### src/rtl/uart_rx_pkg.sv
// uart_rx_pkg: register offsets, STATUS layout and receiver state
// shared by the UART receive peripheral.
package uart_rx_pkg;

    localparam logic [3:0] UART_RX_DATA   = 4'h0;
    localparam logic [3:0] UART_RX_STATUS = 4'h4;
    localparam logic [3:0] UART_RX_DIV    = 4'h8;

    localparam int ST_NOT_EMPTY = 0;
    localparam int ST_FULL      = 1;
    localparam int ST_OVERRUN   = 2;
    localparam int ST_FRAME_ERR = 3;
    localparam int ST_COUNT_LSB = 8;

    localparam logic [15:0] MIN_DIV = 16'd4;

    typedef enum logic [1:0] {
        IDLE,
        START,
        DATA,
        STOP
    } rx_state_t;

    function automatic logic [15:0] clamp_div(input logic [15:0] d);
        return (d < MIN_DIV) ? MIN_DIV : d;
    endfunction

endpackage

### src/rtl/sync_fifo.sv
// sync_fifo: single-clock FIFO with first-word-fall-through output.
// A pop on empty is ignored; a push on full succeeds only with a pop.
module sync_fifo #(
    parameter int WIDTH = 8,
    parameter int DEPTH = 8
) (
    input  logic                     clk,
    input  logic                     rst,
    input  logic                     push,
    input  logic                     pop,
    input  logic [WIDTH-1:0]         din,
    output logic [WIDTH-1:0]         dout,
    output logic                     full,
    output logic                     empty,
    output logic [$clog2(DEPTH):0]   count
);

    localparam int AW = $clog2(DEPTH);
    localparam int CW = AW + 1;

    logic [WIDTH-1:0] mem [DEPTH];
    logic [AW-1:0]    wptr;
    logic [AW-1:0]    rptr;
    logic             do_push;
    logic             do_pop;

    assign empty   = (count == '0);
    assign full    = (count == CW'(DEPTH));
    assign do_pop  = pop && !empty;
    assign do_push = push && (!full || do_pop);
    assign dout    = mem[rptr];

    always_ff @(posedge clk or posedge rst) begin
        if (rst) begin
            wptr  <= '0;
            rptr  <= '0;
            count <= '0;
        end else begin
            if (do_push) wptr <= wptr + AW'(1);
            if (do_pop)  rptr <= rptr + AW'(1);
            unique case ({do_push, do_pop})
                2'b10:   count <= count + CW'(1);
                2'b01:   count <= count - CW'(1);
                default: ;
            endcase
        end
    end

    always_ff @(posedge clk) begin
        if (do_push) mem[wptr] <= din;
    end

endmodule

### src/rtl/uart_rx_ip.sv
// uart_rx_ip: 8N1 UART receiver with receive FIFO and DATA/STATUS/DIV
// registers on the local peripheral bus.
module uart_rx_ip
    import uart_rx_pkg::*;
#(
    parameter int          FIFO_DEPTH  = 8,
    parameter logic [15:0] DEFAULT_DIV = 16'd234
) (
    input  logic        clk,
    input  logic        rst,
    input  logic [31:0] waddr,
    input  logic [31:0] wdata,
    input  logic        wen,
    input  logic [3:0]  wstrb,
    output logic        wready,
    input  logic [31:0] raddr,
    input  logic        ren,
    output logic [31:0] rdata,
    output logic        rvalid,
    input  logic        i_uart_rx
);

    localparam int CW = $clog2(FIFO_DEPTH) + 1;

    logic rx_s1;
    logic rx_s2;
    logic rx_prev;
    logic fall;

    rx_state_t   state, state_nx;
    logic [15:0] cnt, cnt_nx;
    logic [15:0] div_q;
    logic [15:0] div_lat, div_lat_nx;
    logic [2:0]  idx, idx_nx;
    logic [7:0]  shreg, shreg_nx;
    logic        expired;
    logic        push;
    logic        ferr_set;

    logic          fifo_full;
    logic          fifo_empty;
    logic [7:0]    fifo_dout;
    logic [CW-1:0] fifo_count;
    logic          pop;

    logic        ovr_q;
    logic        ferr_q;
    logic        ovr_set;
    logic        clr_ovr;
    logic        clr_ferr;
    logic        div_wr;
    logic [15:0] div_new;
    logic [3:0]  rd_off;
    logic [3:0]  wr_off;
    logic [31:0] status_w;
    logic [31:0] rdata_nx;
    logic        unused;

    assign unused = ^{raddr[31:4], waddr[31:4], wdata[31:16], wstrb[3:2]};

    assign rd_off = raddr[3:0];
    assign wr_off = waddr[3:0];

    always_ff @(posedge clk or posedge rst) begin
        if (rst) begin
            rx_s1   <= 1'b1;
            rx_s2   <= 1'b1;
            rx_prev <= 1'b1;
        end else begin
            rx_s1   <= i_uart_rx;
            rx_s2   <= rx_s1;
            rx_prev <= rx_s2;
        end
    end

    assign fall    = rx_prev & ~rx_s2;
    assign expired = (cnt == '0);

    always_ff @(posedge clk or posedge rst) begin
        if (rst) begin
            state   <= IDLE;
            cnt     <= '0;
            div_lat <= DEFAULT_DIV;
            idx     <= '0;
            shreg   <= '0;
        end else begin
            state   <= state_nx;
            cnt     <= cnt_nx;
            div_lat <= div_lat_nx;
            idx     <= idx_nx;
            shreg   <= shreg_nx;
        end
    end

    always_comb begin
        state_nx   = state;
        cnt_nx     = expired ? cnt : cnt - 16'd1;
        div_lat_nx = div_lat;
        idx_nx     = idx;
        shreg_nx   = shreg;
        push       = 1'b0;
        ferr_set   = 1'b0;
        unique case (state)
            IDLE: begin
                if (fall) begin
                    div_lat_nx = div_q;
                    cnt_nx     = div_q >> 1;
                    state_nx   = START;
                end
            end
            START: begin
                if (expired) begin
                    if (!rx_s2) begin
                        cnt_nx   = div_lat - 16'd1;
                        idx_nx   = '0;
                        state_nx = DATA;
                    end else begin
                        state_nx = IDLE;
                    end
                end
            end
            DATA: begin
                if (expired) begin
                    shreg_nx = {rx_s2, shreg[7:1]};
                    cnt_nx   = div_lat - 16'd1;
                    idx_nx   = idx + 3'd1;
                    if (idx == 3'd7) state_nx = STOP;
                end
            end
            STOP: begin
                if (expired) begin
                    push     = rx_s2;
                    ferr_set = !rx_s2;
                    state_nx = IDLE;
                end
            end
            default: state_nx = IDLE;
        endcase
    end

    assign pop     = ren && (rd_off == UART_RX_DATA) && !fifo_empty;
    assign ovr_set = push && fifo_full && !pop;

    sync_fifo #(
        .WIDTH (8),
        .DEPTH (FIFO_DEPTH)
    ) u_fifo (
        .clk   (clk),
        .rst   (rst),
        .push  (push),
        .pop   (pop),
        .din   (shreg),
        .dout  (fifo_dout),
        .full  (fifo_full),
        .empty (fifo_empty),
        .count (fifo_count)
    );

    assign clr_ovr  = wen && (wr_off == UART_RX_STATUS)
                    && wstrb[0] && wdata[ST_OVERRUN];
    assign clr_ferr = wen && (wr_off == UART_RX_STATUS)
                    && wstrb[0] && wdata[ST_FRAME_ERR];
    assign div_wr   = wen && (wr_off == UART_RX_DIV);
    assign div_new  = {wstrb[1] ? wdata[15:8] : div_q[15:8],
                       wstrb[0] ? wdata[7:0]  : div_q[7:0]};

    always_comb begin
        status_w = '0;
        status_w[ST_NOT_EMPTY] = !fifo_empty;
        status_w[ST_FULL]      = fifo_full;
        status_w[ST_OVERRUN]   = ovr_q;
        status_w[ST_FRAME_ERR] = ferr_q;
        status_w[ST_COUNT_LSB +: 8] = 8'(fifo_count);
    end

    always_comb begin
        rdata_nx = '0;
        unique case (1'b1)
            (rd_off == UART_RX_DATA): begin
                if (!fifo_empty) rdata_nx = {23'd0, 1'b1, fifo_dout};
            end
            (rd_off == UART_RX_STATUS): rdata_nx = status_w;
            (rd_off == UART_RX_DIV):    rdata_nx = {16'd0, div_q};
            default:                    rdata_nx = '0;
        endcase
    end

    // a new error event wins over a clear landing in the same cycle
    always_ff @(posedge clk or posedge rst) begin
        if (rst) begin
            div_q  <= DEFAULT_DIV;
            ovr_q  <= 1'b0;
            ferr_q <= 1'b0;
            wready <= 1'b0;
            rvalid <= 1'b0;
            rdata  <= '0;
        end else begin
            if (div_wr) div_q <= clamp_div(div_new);
            ovr_q  <= (ovr_q & ~clr_ovr) | ovr_set;
            ferr_q <= (ferr_q & ~clr_ferr) | ferr_set;
            wready <= wen;
            rvalid <= ren;
            if (ren) rdata <= rdata_nx;
            else     rdata <= '0;
        end
    end

endmodule

### config.mk
export PLATFORM = ihp-sg13g2
export DESIGN_NAME = uart_rx_ip
export DESIGN_NICKNAME = d
export VERILOG_FILES = /design/src/rtl/uart_rx_pkg.sv /design/src/rtl/sync_fifo.sv /design/src/rtl/uart_rx_ip.sv
export SDC_FILE = /design/constraint.sdc
export NUM_CORES = 1
export LEC_CHECK = 0
export ABC_CLOCK_PERIOD_IN_PS = 4300
export BUFFER_PORTS_ARGS = -buffer_cell sg13g2_buf_1
export CORE_MARGIN = 17
export CORE_UTILIZATION = 50
export CTS_CLUSTER_DIAMETER = 80
export DETAILED_ROUTE_END_ITERATION = 8
export PLACE_DENSITY = 0.74
export SLEW_MARGIN = 20
export SYNTH_ARGS = -nofsm -noshare
export SYNTH_HDL_FRONTEND = slang
export SYNTH_SLANG_ARGS = --single-unit
### constraint.sdc
create_clock -name clk -period 4.3 [get_ports clk]
set_input_delay 0.86 -clock clk [delete_from_list [all_inputs] [get_ports clk]]
set_output_delay 0.86 -clock clk [all_outputs]
set_load 0.005 [all_outputs]
==> impl_metrics.csv, run 1 <==
group,metric,value,unit
clocking,postCtsSetupBuffers,0,
global_route,gr-total-overflow,0,
worst_setup_path,timing.critical_path.arrival,2730,ps
timing,fin_skew,22.5,ps
logic_synthesis,synth_top_flop_cell,"sg13g2_dfrbpq_1",
timing,drv_fanout,1,
drt,drc,0,
timing,achievable-frequency,401,MHz
final_layout,layoutNonFillerInstCount,820,
power_and_ir_drop,power.total,4.26,mW
power_and_ir_drop,vdd.ir_drop.worst,2110,uV
final_layout,antenna_cells_inserted,0,
global_route,maximum_number_of_pins_on_one_net_before_global_route_repair,17,
final_layout,fraction_of_layout_cells_with_a_size_suffix_above_1,0.0707,
timing,final.period_utilization,0.579,
logic_synthesis,netlist_instances,660,
logic_synthesis,yosys.cell_types.count,36,
global_route,antenna_violations_before_repair,0,
die,coreArea,0.0271,sq mm
timing,final.min_clock_period,2490,ps
logic_synthesis,synth_top_cell_area_share,0.555,
drt,wire_per_inst,31.2,microns
worst_setup_path,slowest_delay,810,ps
placement,dpl.hpwl,18400,microns
placement,globalplace.congestion,0.441,
clocking,cts_root_buf,"sg13g2_buf_8",
clocking,clock_transition_at_the_registers_of_the_reported_paths,20,ps
global_route,first_global_vias,5794,
timing,report.final.setup_viol,0,
drt,drt_pass1_iterations,4,
clocking,insertion_delay,380,ps
drt,antenna_left,0,
clocking,clockBufferDepth,3,
logic_synthesis,synth_warnings,1,
logic_synthesis,ys_ff_latch,158,
timing,total_count_of_hold_check_failures_in_the_final_report,0,
die,die-height,201,microns
worst_hold_path,hold_path.class,"reg2reg",
logic_synthesis,netlist_area,0.0139,sq mm
worst_setup_path,crit_buf_inv,1,
placement,buffer_ports.inserted,48,
die,placement_rows,43,
clocking,number_of_hold_buffers_added_after_cts,0,
drt,num_vias,5399,
logic_synthesis,most_numerous_cell_types_in_the_synthesized_netlist,"158 x sg13g2_dfrbpq_1, 99 x sg13g2_mux2_1, 45 x sg13g2_buf_1",
final_layout,nNetsFinal,925,
placement,numPlacedInstances,769,
power_and_ir_drop,power-per-cell-area,264,mW/mm^2
worst_setup_path,crit_path_cell_trace,"buf_1 > nor4_1 > nand2_1 > a21oi_2 > nand4_1 > mux2_1",
clocking,cts_made_buffers,49,
worst_setup_path,worst_ep_required_time,4530,ps
run_status,outcome,"finished with violations",
timing,rsz0062_at_grt,"no",
die,die_w,201,microns
clocking,cts.sink_count,158,
die,initial_utilization,0.515,
worst_setup_path,path_max_fanout,8,
clocking,h-tree-depth,5,
drt,detail_route.vias_per_cell,6.58,
timing,setup_total_negative_slack,0,ps
final_layout,area_delta_synth_final,15.5,%
timing,timing_max_transition_violations_final,0,
die,n_taps,0,
clocking,tritoncts_clock_tree,"done",
clocking,cts_repair_resize_count,0,
run_status,violations,"max-fanout violations",
die,ios,139,
drt,wirelength,25600,microns
worst_setup_path,crit_type,"in2reg",
global_route,grt_use_total,0.0866,
power_and_ir_drop,cellLeakagePower,796,nW
logic_synthesis,syn-mean-instance-area,21.1,sq um
drt,drt_iter0_markers,304,
timing,slew_headroom,0.615,
global_route,grt_first_pass_wirelength,40100,microns
worst_setup_path,cp_slowest_cell,"sg13g2_nand4_1",
worst_setup_path,critical_path.top_delay_family,"simple AND/OR/NAND/NOR gates",
logic_synthesis,synth_largest_area_cell,"sg13g2_dfrbpq_1",
job,drv_cap,0,
die,die_area,0.0404,sq mm
timing,tightest_slew,965,ps
logic_synthesis,synth_most_common_cell,"sg13g2_dfrbpq_1",
worst_setup_path,setup.worst_path.start_class,"input pin",
worst_setup_path,setup.worst_path.end_class,"flip-flop",
logic_synthesis,netlist_top_cells_area,"sg13g2_dfrbpq_1 56%, sg13g2_mux2_1 13%, sg13g2_mux4_1 4.4%, sg13g2_xnor2_1 2.7%, sg13g2_o21ai_1 2.5%",
logic_synthesis,synth-seq-area-share,0.555,
per-layer routing:
metal | wire length [microns] | global-route usage | vias to the layer above
Metal4 | 909 | 0.00365 | 2
Metal3 | 11200 | 0.134 | 135
Metal5 | 6 | 0 | -
Metal2 | 13500 | 0.218 | 2547
Metal1 | - | - | 2715
final cells by class:
class / count / area (sq um)
Sequential cell: 158 / 7740
Fill cell: 1308 / 11000
Multi-Input combinational cell: 415 / 5460
Clock buffer: 49 / 1500
Tie cell: 80 / 581
Timing Repair Buffer: 95 / 689
Clock inverter: 2 / 10.9
Inverter: 21 / 114
layout by cell type, fill, tap and decap left out:
cell type        synthesis  routed
sg13g2_nor2_1           32      32
sg13g2_buf_8             6      33
sg13g2_a221oi_1          4       4
sg13g2_tielo             1      16
sg13g2_and4_1            6       6
sg13g2_buf_1            45      95
sg13g2_nand3_1          11      11
sg13g2_nand3b_1          2       2
sg13g2_a21oi_1          15      15
sg13g2_buf_16            0      16
sg13g2_a21o_1            1       1
sg13g2_nand2_2           1       1
sg13g2_nor4_2            6       6
sg13g2_or4_1             4       4
sg13g2_inv_1            21      23
sg13g2_nor4_1           14      14
sg13g2_o21ai_1          39      39
sg13g2_xor2_1            4       4
sg13g2_or2_1             6       6
sg13g2_dfrbpq_1        158     158
sg13g2_and3_1            4       4
sg13g2_a21oi_2           1       1
sg13g2_nand2_1          32      32
sg13g2_tiehi             1      64
sg13g2_nor3_1           14      14
sg13g2_and2_1           11      11
sg13g2_nor2_2            1       1
sg13g2_or3_1             2       2
sg13g2_xnor2_1          26      26
sg13g2_mux4_1           16      16
sg13g2_nor2b_1          10      10
sg13g2_nand4_1          11      11
sg13g2_a22oi_1          28      28
sg13g2_mux2_1           99      99
sg13g2_nand2b_1         15      15
per-stage QoR:
stage               setup slack (ps)   util  hold slack (ps)  cell area (sq um)
floorplan                       1610      -              184              14500
global placement                1540  0.539              184              14600
detailed placement              1480  0.539              187              14600
CTS                             1850  0.595              194              16100
global route                    1740  0.595              200              16100
finish                          1810  0.595              192              16100
worst reg2reg max path, stage by stage (launching register included):
cell             delay [ps]
sg13g2_dfrbpq_1         230
sg13g2_nor4_2           350
sg13g2_nand4_1          150
sg13g2_buf_1            230
sg13g2_a21oi_2          160
sg13g2_nand4_1          810
sg13g2_mux2_1           290
registers in the layout (all words and copies together), names as in the netlist:
register      count
ferr_q            1
div_q            16
u_fifo.rptr       3
state             2
u_fifo.mem       64
idx               3
u_fifo.wptr       3
wready            1
u_fifo.count      4
rvalid            1
rdata            16
cnt              16
ovr_q             1
rx_prev           1
div_lat          16
shreg             8
rx_s2             1
rx_s1             1
final timing paths:
kind	from	end	cells past startpoint	slack [ps]
worst max register to register	cnt[0]	u_fifo.mem[6][7]	6	1950
worst min register to register	rx_s1	rx_s2	0	190
worst min-delay path	rx_s1	rx_s2	0	190
min in group asynchronous	rst	rdata[14]	2	800
worst max-delay path	raddr[0]	u_fifo.mem[6][7]	6	1810
max in group asynchronous	rst	shreg[4]	6	2510
power by group:
part | internal [mW] | switching (mW) | total, mW
registers | 2.20 | 0.115 | 2.32
clock network | 1.10 | 0.490 | 1.59
logic | 0.153 | 0.188 | 0.341
cell families (layout without fill, tap and decap cells):
logic type,Yosys count,after routing,synth area share
AND/OR/NAND/NOR,182,182,0.125
flip-flops,158,158,0.555
multiplexers,115,115,0.173
AO/OA/AOI/OAI,88,88,0.0630
buffers and inverters,85,167,0.0522
XOR/XNOR,30,30,0.0312
other,2,80,0.00104
Note: power is estimated with default switching activity, not from simulation.
==> inputs of run 2 (changes only) <==
- ABC_CLOCK_PERIOD_IN_PS: 4300 -> 2300
- clock period: 4.3 -> 2.3 ns (I/O delays scaled with it)
==> impl_metrics.csv, run 2 (synthesis results as in run 1) <==
group,metric,value,unit
timing,timing_max_transition_violations_final,0,
timing,report.final.setup_viol,0,
worst_setup_path,worst_ep_required_time,2550,ps
worst_hold_path,hold_path.class,"reg2reg",
drt,drt_iter0_markers,362,
power_and_ir_drop,vdd.ir_drop.worst,7060,uV
final_layout,antenna_cells_inserted,0,
timing,fin_skew,9.97,ps
final_layout,final_common_cell,"sg13g2_dfrbpq_1",
clocking,tritoncts_clock_tree,"done",
die,die_w,201,microns
global_route,grt_use_total,0.0887,
die,placement_rows,43,
clocking,number_of_hold_buffers_added_after_cts,0,
power_and_ir_drop,sequentialPowerShare,0.544,
worst_setup_path,timing.critical_path.arrival,2090,ps
placement,dpl.hpwl,19400,microns
power_and_ir_drop,power.share.clock,0.375,
clocking,h-tree-depth,5,
drt,antenna_left,0,
placement,buffer_ports.inserted,48,
timing,slew_headroom,0.724,
worst_setup_path,setup.worst_path.start_class,"flip-flop",
drt,detail_route.wirelength.metal2,14000,microns
power_and_ir_drop,power-per-cell-area,490,mW/mm^2
power_and_ir_drop,internal_power,6.47,mW
die,die-height,201,microns
placement,detailed_place.area,0.0147,sq mm
drt,metal4WireLength,1070,microns
final_layout,fraction_of_layout_cells_with_a_size_suffix_above_1,0.0739,
drt,drc,0,
final_layout,fill_cells,1297,
worst_setup_path,path_max_fanout,8,
die,n_taps,0,
global_route,grt_first_pass_wirelength,40500,microns
global_route,maximum_number_of_pins_on_one_net_before_global_route_repair,17,
die,ios,139,
timing,total_count_of_hold_check_failures_in_the_final_report,0,
global_route,antenna_violations_before_repair,0,
clocking,insertion_delay,370,ps
global_route,first_global_vias,5741,
clocking,cts.sink_count,158,
placement,globalplace.congestion,0.440,
drt,num_vias,5600,
timing,drv_fanout,1,
power_and_ir_drop,cellLeakagePower,789,nW
drt,wirelength,26400,microns
final_layout,area_delta_synth_final,16.5,%
run_status,outcome,"finished with violations",
clocking,postCtsSetupBuffers,0,
power_and_ir_drop,p_comb_frac,0.081,
timing,setup_total_negative_slack,0,ps
clocking,clock_transition_at_the_registers_of_the_reported_paths,20,ps
timing,final.min_clock_period,1840,ps
drt,drt_pass1_iterations,5,
final_layout,fin_area,0.0162,sq mm
job,drv_cap,0,
drt,wire_per_inst,31.4,microns
drt,route.metal3.wl,11300,microns
timing,rsz0062_at_grt,"no",
drt,detail_route.vias_per_cell,6.67,
global_route,gr-total-overflow,0,
run_status,violations,"max-fanout violations",
clocking,cts_root_buf,"sg13g2_buf_8",
worst_setup_path,setup.worst_path.end_class,"flip-flop",
die,initial_utilization,0.515,
timing,achievable-frequency,542,MHz
final_layout,max_flop_register,"u_fifo.mem",
power_and_ir_drop,p_switching,1.49,mW
die,coreArea,0.0271,sq mm
final_layout,nNetsFinal,944,
timing,final.period_utilization,0.802,
clocking,clockBufferDepth,3,
final_layout,largest_reg_flops,64,
timing,tightest_slew,692,ps
die,die_area,0.0404,sq mm
final_layout,layout_common_cells,"158 x sg13g2_dfrbpq_1, 110 x sg13g2_buf_1, 99 x sg13g2_mux2_1",
drt,topRoutingLayerUsed,"Metal5",
power_and_ir_drop,power_switching_share,0.187,
worst_setup_path,crit_type,"reg2reg",
clocking,cts_repair_resize_count,0,
clocking,cts_made_buffers,49,
==> run 2: cell types whose count changed in the layout (fill, tap and decap cells not counted) <==
cell,previous run,this run
sg13g2_buf_2,0,4
sg13g2_buf_1,95,110
==> run 2: critical path, stage by stage, from the launching register on <==
cell,delay (ps)
sg13g2_dfrbpq_1,230
sg13g2_nor4_2,330
sg13g2_and4_1,340
sg13g2_nand2_2,170
sg13g2_nor4_2,190
sg13g2_buf_1,260
sg13g2_mux2_1,210
==> run 2: path summary, 6_finish.rpt <==
path / startpoint / endpoint / slack, ps / cells past startpoint
hold / removal: rx_s1 / rx_s2 / 190 / 0
hold reg to reg: rx_s1 / rx_s2 / 190 / 0
setup reg to reg: cnt[0] / u_fifo.mem[3][4] / 460 / 6
max in group asynchronous: rst / ovr_q / 1280 / 4
min in group asynchronous: rst / div_q[9] / 480 / 2
setup / recovery: cnt[0] / u_fifo.mem[3][4] / 460 / 6
==> run 2: power groups by stage <==
stage               Clock (mW)  Sequential (mW)  Combinational [mW]
finish                    2.99             4.33               0.645
global route              3.12             4.37               0.710
CTS                       3.00             4.33               0.626
detailed placement           0             4.36               0.616
global placement             0             4.35               0.588
floorplan                    0             4.29               0.518
==> run 2: layout make-up <==
class	instances	area, sq um	share of cell area
Clock buffer	49	1500	0.0926
Clock inverter	2	10.9	0.000670
Inverter	21	114	0.00703
Multi-Input combinational cell	415	5460	0.336
Sequential cell	158	7740	0.476
Tie cell	80	581	0.0357
Timing Repair Buffer	114	835	0.0514
==> run 2: per-layer routing <==
metal	GRT usage	vias to the layer above
Metal1	-	2755
Metal2	0.228	2654
Metal3	0.135	187
Metal4	0.00232	4
Metal5	0	-
==> run 2: metrics by stage <==
stage | cells | setup WS [ps] | power (mW) | hold WS [ps] | utilization
final | 839 | 456 | 7.96 | 192 | 0.600
after global routing | 839 | 322 | 8.20 | 172 | 0.600
after CTS | 839 | 458 | 7.96 | 182 | 0.600
after detailed placement | 788 | 358 | 4.98 | 186 | 0.544
after global placement | 788 | 366 | 4.94 | 187 | 0.544
after floorplan | 738 | 10.6 | 4.80 | 184 | -
==> inputs of run 3 (changes only) <==
- ABC_CLOCK_PERIOD_IN_PS: 2300 -> 1900
- clock period: 2.3 -> 1.9 ns (I/O delays scaled with it)
==> impl_metrics.csv, run 3 (synthesis results as in run 1) <==
group,metric,value,unit
final_layout,largest_reg_flops,64,
timing,drv_fanout,1,
timing,timing_max_transition_violations_final,0,
drt,antenna_left,0,
clocking,h-tree-depth,5,
power_and_ir_drop,power-per-cell-area,590,mW/mm^2
placement,placement_setup_slack,57.0,ps
worst_hold_path,hold_path.class,"in2reg",
timing,total_count_of_hold_check_failures_in_the_final_report,0,
global_route,grt_use_total,0.0861,
timing,final.period_utilization,0.933,
worst_setup_path,reg2reg_depth,6,
timing,final.min_clock_period,1770,ps
die,n_taps,0,
timing,rsz0062_at_grt,"no",
placement,numPlacedInstances,794,
worst_hold_path,worstHoldEndpoint,"wready",
global_route,antenna_violations_before_repair,0,
worst_setup_path,timing.critical_path.arrival,2020,ps
timing,achievable-frequency,564,MHz
die,die-height,201,microns
global_route,maximum_number_of_pins_on_one_net_before_global_route_repair,17,
timing,report.final.setup_viol,0,
clocking,number_of_hold_buffers_added_after_cts,0,
final_layout,fraction_of_layout_cells_with_a_size_suffix_above_1,0.0816,
clocking,cts_made_buffers,49,
drt,drt_pass1_iterations,4,
final_layout,nNetsFinal,951,
clocking,cts_root_buf,"sg13g2_buf_8",
worst_setup_path,path_max_fanout,6,
worst_setup_path,setup.worst_path.end_class,"flip-flop",
timing,setup_total_negative_slack,0,ps
placement,dpl.hpwl,19200,microns
drt,detail_route.vias_per_cell,6.55,
placement,buffer_ports.inserted,48,
die,initial_utilization,0.515,
final_layout,final_common_cell,"sg13g2_dfrbpq_1",
clocking,clock_transition_at_the_registers_of_the_reported_paths,30,ps
worst_hold_path,min_from,"wen",
worst_setup_path,r2r_start,"cnt[9]",
drt,wire_per_inst,30.4,microns
worst_setup_path,reg2reg_capture_point,"u_fifo.mem[0][7]",
drt,num_vias,5539,
run_status,outcome,"finished with violations",
global_route,first_global_vias,5659,
timing,slew_headroom,0.846,
clocking,tritoncts_clock_tree,"done",
die,coreArea,0.0271,sq mm
final_layout,area_delta_synth_final,17.0,%
final_layout,layoutNonFillerInstCount,846,
worst_setup_path,crit_type,"reg2reg",
clocking,insertion_delay,370,ps
worst_setup_path,setup.worst_path.start_class,"flip-flop",
worst_setup_path,worst_ep_required_time,2150,ps
job,drv_cap,0,
clocking,clockBufferDepth,3,
drt,drc,0,
worst_setup_path,worstSetupStartpoint,"cnt[9]",
worst_setup_path,ff2ff_setup_slack,130,ps
placement,globalplace.congestion,0.455,
final_layout,max_flop_register,"u_fifo.mem",
final_layout,antenna_cells_inserted,0,
final_layout,layout_common_cells,"158 x sg13g2_dfrbpq_1, 111 x sg13g2_buf_1, 99 x sg13g2_mux2_1",
drt,drt_iter0_markers,300,
die,die_area,0.0404,sq mm
worst_hold_path,hold_critical_path_depth,1,
die,placement_rows,43,
die,ios,139,
drt,wirelength,25700,microns
global_route,grt_first_pass_wirelength,39600,microns
timing,tightest_slew,386,ps
power_and_ir_drop,cellLeakagePower,792,nW
global_route,gr-total-overflow,0,
power_and_ir_drop,vdd.ir_drop.worst,9770,uV
clocking,cts.sink_count,158,
timing,post-route-worst-setup-slack,128,ps
run_status,violations,"max-fanout violations",
die,die_w,201,microns
timing,fin_skew,9.50,ps
## run 3: cell types whose count changed in the layout (fill, tap and decap cells not counted), sizes merged
| cell | delta |
|---|---|
| buf | +7 |
## run 3: timing repair
item | 4_1_cts | 5_1_grt
setup buffers | 0 | 1
hold endpoints to repair | 0 | 0
gates resized for setup | 0 | 0
endpoints found under the setup margin | 0 | 6
## run 3: critical path, stage by stage, from the launching register on
cell	delay, ps
sg13g2_dfrbpq_1	220
sg13g2_nor4_1	300
sg13g2_and4_1	320
sg13g2_nand2_2	160
sg13g2_nor4_2	240
sg13g2_buf_2	220
sg13g2_mux2_1	190
## run 3: worst max path at each step
stage	end	slack [ps]
after floorplan	u_fifo.mem[3][2]	350
after global placement	u_fifo.mem[3][3]	100
after detailed placement	u_fifo.mem[7][3]	60
after CTS	u_fifo.mem[1][7]	100
after global routing	u_fifo.mem[2][4]	4
final	u_fifo.mem[0][7]	130
## run 3: routing by layer
metal / track usage / vias to the layer above / routed length (microns)
Metal1: - / 2779 / -
Metal2: 0.221 / 2585 / 13500
Metal3: 0.130 / 172 / 11000
Metal4: 0.00387 / 3 / 1100
Metal5: 0 / - / 12
## run 3: power by group
group,internal (mW),switching (mW)
Sequential,4.99,0.257
Clock,2.50,1.11
Combinational,0.351,0.425
## run 3: final cells by class
cell class / count / area, sq um
multi-input cells: 415 / 5460
clock buffers: 49 / 1500
tie cells: 80 / 581
fillers: 1264 / 10800
inverters: 21 / 116
repair buffers: 121 / 902
flip-flops and latches: 158 / 7740
clock inverters: 2 / 10.9
## run 3: stage by stage
step	power, mW	hold WS (ps)	util	cell area, sq um
final	9.63	132	0.603	16300
after global placement	5.98	185	0.546	14800
after detailed placement	6.03	184	0.546	14800
after CTS	9.63	122	0.602	16300
after floorplan	5.81	184	-	14500
after global routing	9.92	115	0.603	16300
